<file path="config.mk">
export PLATFORM = ihp-sg13g2
export DESIGN_NAME = glitch_clk_multi
export DESIGN_NICKNAME = d
export VERILOG_FILES = /design/src/rtl/glitch_clk_multi.sv
export SDC_FILE = /design/constraint.sdc
export NUM_CORES = 1
export LEC_CHECK = 0
export BUFFER_PORTS_ARGS = -buffer_cell sg13g2_buf_4
export CELL_PAD_IN_SITES_DETAIL_PLACEMENT = 0
export CELL_PAD_IN_SITES_GLOBAL_PLACEMENT = 1
export CORE_MARGIN = 35
export CORE_UTILIZATION = 30
export CTS_BUF_LIST = sg13g2_buf_8
export CTS_CLUSTER_DIAMETER = 200
export CTS_CLUSTER_SIZE = 4
export DETAILED_ROUTE_END_ITERATION = 6
export PLACE_DENSITY = 0.55
export SLEW_MARGIN = 20
export SYNTH_ARGS = -nofsm -noshare
export SYNTH_HDL_FRONTEND = slang
export SYNTH_SLANG_ARGS = --single-unit
</file>
<file path="constraint.sdc">
create_clock -name clk -period 4.05 [get_ports clk]
set_input_delay 0.81 -clock clk [delete_from_list [all_inputs] [get_ports clk]]
set_output_delay 0.81 -clock clk [all_outputs]
set_load 0.02 [all_outputs]
</file>
<file path="src/rtl/glitch_clk_multi.sv">
// Multi-burst clock glitcher: injects fast clk cycles or drops target cycles on clk_o.
// Optional sequence counter enabled by defining GLITCH_COUNT_EN.
module glitch_clk_multi #(
    parameter int CNT_W      = 16,
    parameter int MAX_BURSTS = 8
) (
    input  logic             clk,
    input  logic             rst_n,
    input  logic             trig,
    input  logic             clean_target_clock,
    input  logic             mode,
    input  logic [CNT_W-1:0] delay,
    input  logic [CNT_W-1:0] width,
    input  logic [CNT_W-1:0] gap,
    input  logic [CNT_W-1:0] bursts,
    output logic             clk_o,
    output logic             busy,
    output logic             done,
    output logic [15:0]      glitch_count
);

    typedef enum logic [2:0] {
        ST_IDLE    = 3'd0,
        ST_DELAY   = 3'd1,
        ST_ACTIVE  = 3'd2,
        ST_GAP     = 3'd3,
        ST_RECOVER = 3'd4,
        ST_HOLD    = 3'd5
    } state_t;

    localparam logic [CNT_W-1:0] CNT_ZERO = {CNT_W{1'b0}};
    localparam logic [CNT_W-1:0] CNT_ONE  = {{(CNT_W-1){1'b0}}, 1'b1};
    localparam logic [CNT_W-1:0] CNT_MAX  = {CNT_W{1'b1}};
    localparam logic [CNT_W-1:0] BURST_MAX = CNT_W'(MAX_BURSTS);

    function automatic logic [CNT_W-1:0] sat_inc(input logic [CNT_W-1:0] v);
        if (v == CNT_MAX) begin
            return v;
        end else begin
            return v + CNT_ONE;
        end
    endfunction

    // True when the event being counted now is the lim-th one (lim=0 behaves as 1).
    function automatic logic reached(input logic [CNT_W-1:0] cnt, input logic [CNT_W-1:0] lim);
        return (sat_inc(cnt) >= lim);
    endfunction

    function automatic logic [CNT_W-1:0] clamp_bursts(input logic [CNT_W-1:0] b);
        if (b == CNT_ZERO) begin
            return CNT_ONE;
        end else if (b > BURST_MAX) begin
            return BURST_MAX;
        end else begin
            return b;
        end
    endfunction

    logic             sync1_r, sync2_r, sync3_r;
    logic             trig_d_r;
    state_t           state_r, state_s;
    logic             mode_r;
    logic [CNT_W-1:0] delay_r, width_r, gap_r;
    logic [CNT_W-1:0] bursts_left_r, bursts_left_s;
    logic [CNT_W-1:0] cnt_r, cnt_s;
    logic             busy_r, done_r, done_s;
    logic             latch_s;
    logic             gate_n_r;
    logic             clk_o_s;
    logic             edge_s;
    logic             trig_rise_s;
    state_t           burst_entry_s;

    assign edge_s        = sync2_r & ~sync3_r;
    assign trig_rise_s   = trig & ~trig_d_r;
    assign burst_entry_s = (width_r == CNT_ZERO) ? ST_RECOVER : ST_ACTIVE;

    // Target clock synchroniser and trig edge history.
    always_ff @(posedge clk or negedge rst_n) begin
        if (!rst_n) begin
            sync1_r  <= 1'b0;
            sync2_r  <= 1'b0;
            sync3_r  <= 1'b0;
            trig_d_r <= 1'b0;
        end else begin
            sync1_r  <= clean_target_clock;
            sync2_r  <= sync1_r;
            sync3_r  <= sync2_r;
            trig_d_r <= trig;
        end
    end

    // Next-state, counter and burst bookkeeping.
    always_comb begin
        state_s       = state_r;
        cnt_s         = cnt_r;
        bursts_left_s = bursts_left_r;
        latch_s       = 1'b0;
        done_s        = 1'b0;
        case (state_r)
            ST_IDLE: begin
                if (trig_rise_s) begin
                    latch_s = 1'b1;
                    cnt_s   = CNT_ZERO;
                    state_s = ST_DELAY;
                end else begin
                    state_s = ST_IDLE;
                end
            end
            ST_DELAY: begin
                if (edge_s && reached(cnt_r, delay_r)) begin
                    cnt_s   = CNT_ZERO;
                    state_s = burst_entry_s;
                end else if (edge_s) begin
                    cnt_s = sat_inc(cnt_r);
                end else begin
                    cnt_s = cnt_r;
                end
            end
            ST_ACTIVE: begin
                // Mode 0 counts fast clk cycles, mode 1 counts dropped target edges.
                if ((!mode_r || edge_s) && reached(cnt_r, width_r)) begin
                    cnt_s   = CNT_ZERO;
                    state_s = ST_RECOVER;
                end else if (!mode_r || edge_s) begin
                    cnt_s = sat_inc(cnt_r);
                end else begin
                    cnt_s = cnt_r;
                end
            end
            ST_RECOVER: begin
                if (edge_s && (bursts_left_r > CNT_ONE)) begin
                    cnt_s         = CNT_ZERO;
                    bursts_left_s = bursts_left_r - CNT_ONE;
                    state_s       = (gap_r == CNT_ZERO) ? burst_entry_s : ST_GAP;
                end else if (edge_s) begin
                    cnt_s         = CNT_ZERO;
                    bursts_left_s = CNT_ZERO;
                    done_s        = 1'b1;
                    state_s       = ST_HOLD;
                end else begin
                    state_s = ST_RECOVER;
                end
            end
            ST_GAP: begin
                if (edge_s && reached(cnt_r, gap_r)) begin
                    cnt_s   = CNT_ZERO;
                    state_s = burst_entry_s;
                end else if (edge_s) begin
                    cnt_s = sat_inc(cnt_r);
                end else begin
                    cnt_s = cnt_r;
                end
            end
            ST_HOLD: begin
                if (!trig) begin
                    state_s = ST_IDLE;
                end else begin
                    state_s = ST_HOLD;
                end
            end
            default: begin
                state_s = ST_IDLE;
                cnt_s   = CNT_ZERO;
            end
        endcase
    end

    // State, counters, latched configuration and status outputs.
    always_ff @(posedge clk or negedge rst_n) begin
        if (!rst_n) begin
            state_r       <= ST_IDLE;
            cnt_r         <= CNT_ZERO;
            bursts_left_r <= CNT_ZERO;
            mode_r        <= 1'b0;
            delay_r       <= CNT_ZERO;
            width_r       <= CNT_ZERO;
            gap_r         <= CNT_ZERO;
            busy_r        <= 1'b0;
            done_r        <= 1'b0;
        end else begin
            state_r <= state_s;
            cnt_r   <= cnt_s;
            busy_r  <= (state_s != ST_IDLE);
            done_r  <= done_s;
            if (latch_s) begin
                mode_r        <= mode;
                delay_r       <= delay;
                width_r       <= width;
                gap_r         <= gap;
                bursts_left_r <= clamp_bursts(bursts);
            end else begin
                bursts_left_r <= bursts_left_s;
            end
        end
    end

    // Fast-clock enable changes only while clk is low so injected pulses are never truncated.
    always_ff @(negedge clk or negedge rst_n) begin
        if (!rst_n) begin
            gate_n_r <= 1'b0;
        end else begin
            gate_n_r <= (state_r == ST_ACTIVE) && !mode_r;
        end
    end

    // Output clock selection.
    always_comb begin
        clk_o_s = clean_target_clock;
        case (state_r)
            ST_IDLE, ST_DELAY, ST_GAP, ST_HOLD: clk_o_s = clean_target_clock;
            ST_ACTIVE:  clk_o_s = mode_r ? 1'b0 : (clk & gate_n_r);
            ST_RECOVER: clk_o_s = clk & gate_n_r;
            default:    clk_o_s = clean_target_clock;
        endcase
    end

    assign clk_o = clk_o_s;
    assign busy  = busy_r;
    assign done  = done_r;

`ifdef GLITCH_COUNT_EN
    logic [15:0] glitch_cnt_r;

    // Completed-sequence counter, saturating.
    always_ff @(posedge clk or negedge rst_n) begin
        if (!rst_n) begin
            glitch_cnt_r <= 16'h0000;
        end else if (done_s && (glitch_cnt_r != 16'hFFFF)) begin
            glitch_cnt_r <= glitch_cnt_r + 16'h0001;
        end else begin
            glitch_cnt_r <= glitch_cnt_r;
        end
    end

    assign glitch_count = glitch_cnt_r;
`else
    assign glitch_count = 16'h0000;
`endif

endmodule

</file>
==> impl_metrics.ini, run 1 <==
[power_and_ir_drop]
peakVddDrop_uv = 2960
power_density_nw_per_um2 = 273
leakage_nw = 1630

[route]
wl_per_cell_um = 33.6
vias = 5949
drc_errors = 0
route.metal4.wl_um = 790
drtPass1Iterations = 4
wl_metal3_um = 13600
wl_metal2_um = 15500
drt_iter0_markers = 338
ant_nets = 0
routed_wl_um = 29800
avgViaCountPerCell = 6.71

[setup_path]
required_ps = 3240
crit_arrival_ps = 2850
reg2reg_depth = 12
crit_path_start_kind = flip-flop
path_max_fanout = 1
critPathCaptureType = primary output
path_class = flip-flop to primary output

[global_routing]
antenna_found_initial = 0
grt_usage_pct = 5.49
grt_pass1_vias = 6062
grt_pass1_wl_um = 44500
grt_max_degree = 17
grt-ovfl-total = 0

[cts]
cts.clk_slew.worst_paths_ps = 40
cts_setup_buffers = 0
worstSkewPairLatency_ps = 330
hold_buffers = 0
cts_tree = done
post_cts_resized = 0

[run_status]
violations = max-fanout violations
status = finished, violations left

[die]
fp.dieW_um = 268
design.core.area_um2 = 38000
die_h_um = 268
rows = 51
initial_core_util_pct = 30.8
taps = 0
die-area_um2 = 71700
ioPinCount = 88

[timing]
hold_viol_final = 0
final_max_slew_viol_count = 0
rsz0062_at_grt = false
worst_slew_pin_slew_ps = 388
skew_ps = 30.8
setup_viol = 0
setup_tns_ps = 0
slew_headroom_pct = 84.5
hold_ws_ps = 191
drv_fanout = 1

[yosys]
synthFlopType = dfrbpq_1
synth-seq-cells = 91
synth_area_per_cell_um2 = 14.7
syn_inst = 797
synthDistinctLibCells = 41
syn_area_um2 = 11700
yosysSeqAreaShare_pct = 38.0
yosys_warnings = 1

[finish]
final_area_um2 = 12800
nNetsFinal = 952
n_antenna_cell = 0
drive_gt1_share_pct = 12.3
area_delta_synth_final_pct = 9.20

[run]
cap_viol_max_count = 0

[placement]
port_buffers = 71
gp_congestion = 0.510
placed_area_um2 = 12300
place.detailed.hpwl_um = 24400

[worst_hold_path]
worstHoldPathCells = 0
hp-class = flip-flop to flip-flop
## metal layers
| layer | track usage [%] | vias up | part of all wire [%] |
|---|---|---|---|
| Metal1 | - | 3041 | - |
| Metal4 | 0 | 2 | 2.6 |
| Metal2 | 13.1 | 2758 | 52 |
| Metal5 | 0 | - | 0.013 |
| Metal3 | 9.18 | 148 | 45 |
## cells in the mapped netlist (2+ instances only)
cell,number,area share (%)
a21o_1,14,1.5
a21oi_1,60,4.6
a21oi_2,2,0.25
a221oi_1,13,1.6
a22oi_1,29,2.7
and2_1,20,1.5
and3_1,5,0.54
and4_1,13,1.6
buf_1,44,2.7
buf_16,3,1.2
buf_2,6,0.46
buf_4,11,1.4
buf_8,12,2.4
dfrbpq_1,91,38
inv_1,38,1.8
mux2_1,48,7.4
mux2_2,3,0.51
nand2_1,68,4.2
nand2b_1,20,1.5
nand3_1,14,1.1
nand4_1,17,1.6
nor2_1,50,3.1
nor2_2,3,0.28
nor2b_1,26,2.0
nor3_1,30,2.3
nor4_1,16,1.5
nor4_2,2,0.37
o21ai_1,104,8.0
or2_1,7,0.54
or3_1,6,0.65
or4_1,6,0.74
xnor2_1,7,0.87
## worst paths after layout
path | startpoint | end | slack, ps
max reg2reg | cnt_r[0] | cnt_r[1] | 1060
min | sync1_r | sync2_r | 190
max in group asynchronous | rst_n | gate_n_r | 1320
min in group asynchronous | rst_n | sync1_r | 720
max | gate_n_r | clk_o | 390
min reg2reg | sync1_r | sync2_r | 190
## stage by stage
step | utilization [%] | setup slack, ps | power [mW] | std cells
global placement | 32.4 | 742 | 2.88 | 861
detailed placement | 32.4 | 749 | 2.90 | 861
CTS | 33.7 | 344 | 3.53 | 887
finish | 33.7 | 388 | 3.50 | 887
global route | 33.7 | 290 | 3.71 | 887
floorplan | - | 796 | 2.63 | 812
## layout by cell type, fill, tap and decap left out
master and n:
dfrbpq_1 91, nor3_1 30, or4_1 6, a221oi_1 13, nor2_2 3, o21ai_1 104
or2_2 1, nand2_1 68, xnor2_1 7, or3_1 6, and2_2 1, nor4_1 16
a21oi_2 2, a21o_1 14, nand4_1 17, and3_1 5, nand3_1 14, nor2_1 50
nor2b_1 26, nor2b_2 1, nand2b_1 20, or2_1 7, buf_4 71, nor4_2 2
buf_1 53, mux2_2 3, nor3_2 1, tielo 16, mux2_1 48, a21oi_1 60
nand2_2 1, and2_1 20, and4_2 1, and4_1 13, inv_1 44, nand3b_1 1
buf_2 2, buf_8 20, a22oi_1 29
## power by group
part,internal (mW),switching (mW)
Clock,0.368,0.255
Sequential,1.65,0.280
Combinational,0.450,0.490
Total,2.47,1.02
## worst max-delay path: stages (launching register included)
cell	delay [ps]
dfrbpq_1	170
nand3b_1	80
a21oi_1	70
a21o_1	80
buf_4	100
## cells by family after synthesis
group           after synthesis  share of synthesized area [%]
buf+inv                     115                           10.0
mux                          51                           7.94
simple gates                310                           24.4
flops                        91                           38.0
compound gates              222                           18.7
other cells                   1                         0.0619
xor+xnor                      7                          0.866
## registers in the layout, summed over array words and instances (netlist names)
name / cells
bursts_left_r: 16
cnt_r: 16
delay_r: 16
gap_r: 16
width_r: 16
state_r: 3
busy: 1
done: 1
gate_n_r: 1
mode_r: 1
sync1_r: 1
sync2_r: 1
sync3_r: 1
trig_d_r: 1
## final cells by class
class                   instances  area [µm²]
inverters                      37         201
multi-input cells             590        6090
flip-flops and latches         91        4460
repair buffers                125        1420
clock buffers                  21         486
clock inverters                 7        38.1
fillers                      2538       25200
tie cells                      16         116
No activity file was read; power rests on OpenSTA's default activity.
==> inputs of run 2 (changes only) <==
CORE_MARGIN = not set   (was 35)
CTS_BUF_LIST = sg13g2_buf_2 sg13g2_buf_4 sg13g2_buf_8   (was sg13g2_buf_8)
==> impl_metrics.ini, run 2 (synthesis results as in run 1) <==
[route]
drtPass1Iterations = 4
ant_nets = 0
vias = 5960
wl_per_cell_um = 32.5
routed_wl_um = 28800
drc_errors = 0
drt_iter0_markers = 278
avgViaCountPerCell = 6.72

[cts]
post_cts_resized = 0
cts_tree = done
worstSkewPairLatency_ps = 330
hold_buffers = 0
cts_setup_buffers = 0
cts.clk_slew.worst_paths_ps = 30

[setup_path]
critPathCaptureType = primary output
critical-path-max-stage-delay_ps = 170
crit_arrival_ps = 2870
critical_path.cell_chain = nand3b_1 > a21oi_1 > a21o_1 > buf_4
slowest_stage = dfrbpq_1
required_ps = 3240
path_class = flip-flop to primary output
crit_path_start_kind = flip-flop
path_max_fanout = 1
critPathLaunch = gate_n_r
reg2reg_slack_ps = 1170
r2r-start = cnt_r[3]

[placement]
port_buffers = 71
place.detailed.hpwl_um = 23100
dp.cells = 861
gp_congestion = 0.525

[timing]
final_max_slew_viol_count = 0
setup_viol = 0
drv_fanout = 1
worst_slew_pin_slew_ps = 716
skew_ps = 35.9
hold_viol_final = 0
rsz0062_at_grt = false
setup_tns_ps = 0
slew_headroom_pct = 71.4

[die]
rows = 51
die_h_um = 233
taps = 0
design.core.area_um2 = 38000
initial_core_util_pct = 30.8
fp.dieW_um = 233
die-area_um2 = 54200
ioPinCount = 88

[finish]
nNetsFinal = 952
drive_gt1_share_pct = 12.2
area_delta_synth_final_pct = 9.20
final_cell_mix = o21ai_1, dfrbpq_1, buf_4
n_antenna_cell = 0
final_common_cell = o21ai_1
final_util_pct = 33.7
final_cells = 887

[power_and_ir_drop]
power_density_nw_per_um2 = 273
leakage_nw = 1620
peakVddDrop_uv = 5870

[run_status]
status = finished, violations left
violations = max-fanout violations

[global_routing]
antenna_found_initial = 0
grt-ovfl-total = 0
grt_pass1_vias = 6127
grt_usage_pct = 7.16
grt_max_degree = 17
grt_pass1_wl_um = 44000

[run]
cap_viol_max_count = 0

[worst_hold_path]
min_from = sync1_r
hp-class = flip-flop to flip-flop
[run 2: cell types whose count changed in the layout (fill, tap and decap cells not counted), sizes merged]
cell / before / now
buf: 146 / 147
inv: 44 / 43
[run 2: power by group]
part	internal [mW]	switching, mW	total (mW)
clock network	0.372	0.261	0.634
logic	0.450	0.482	0.932
registers	1.65	0.281	1.93
[run 2: final timing paths]
path                       cells past startpoint    endpoint
min in group asynchronous                      2  state_r[0]
setup reg to reg                              14    cnt_r[1]
max in group asynchronous                      1    gate_n_r
hold reg to reg                                0     sync2_r
setup / recovery                               4       clk_o
hold / removal                                 0     sync2_r
[run 2: critical path: cells and delay by family, from the launching register on]
kind	cells	cell delay, ps
buffers and inverters	1	100
AO/OA/AOI/OAI	2	170
flip-flops	1	170
AND/OR/NAND/NOR	1	80
[run 2: layout make-up]
type / instances / area (µm²)
Clock inverter: 6 / 32.7
Clock buffer: 22 / 495
Fill cell: 2578 / 25200
Multi-Input combinational cell: 590 / 6090
Sequential cell: 91 / 4460
Tie cell: 16 / 116
Inverter: 37 / 201
Timing Repair Buffer: 125 / 1420
[run 2: metrics by stage]
stage | total power, mW | hold slack (ps) | setup slack, ps | area (µm²)
CTS | 3.53 | 194 | 327 | 12800
floorplan | 2.63 | 184 | 796 | 11800
detailed placement | 2.89 | 184 | 734 | 12300
global placement | 2.87 | 185 | 742 | 12300
finish | 3.50 | 194 | 369 | 12800
global route | 3.73 | 198 | 241 | 12800
[run 2: metal layers]
| layer | vias up | track usage [%] | wire length, µm | part of all wire, % |
|---|---|---|---|---|
| Metal5 | - | 0 | 54 | 0.19 |
| Metal4 | 6 | 0.0241 | 785 | 2.7 |
| Metal3 | 146 | 11.7 | 12900 | 45 |
| Metal2 | 2759 | 17.5 | 15000 | 52 |
| Metal1 | 3049 | - | - | - |
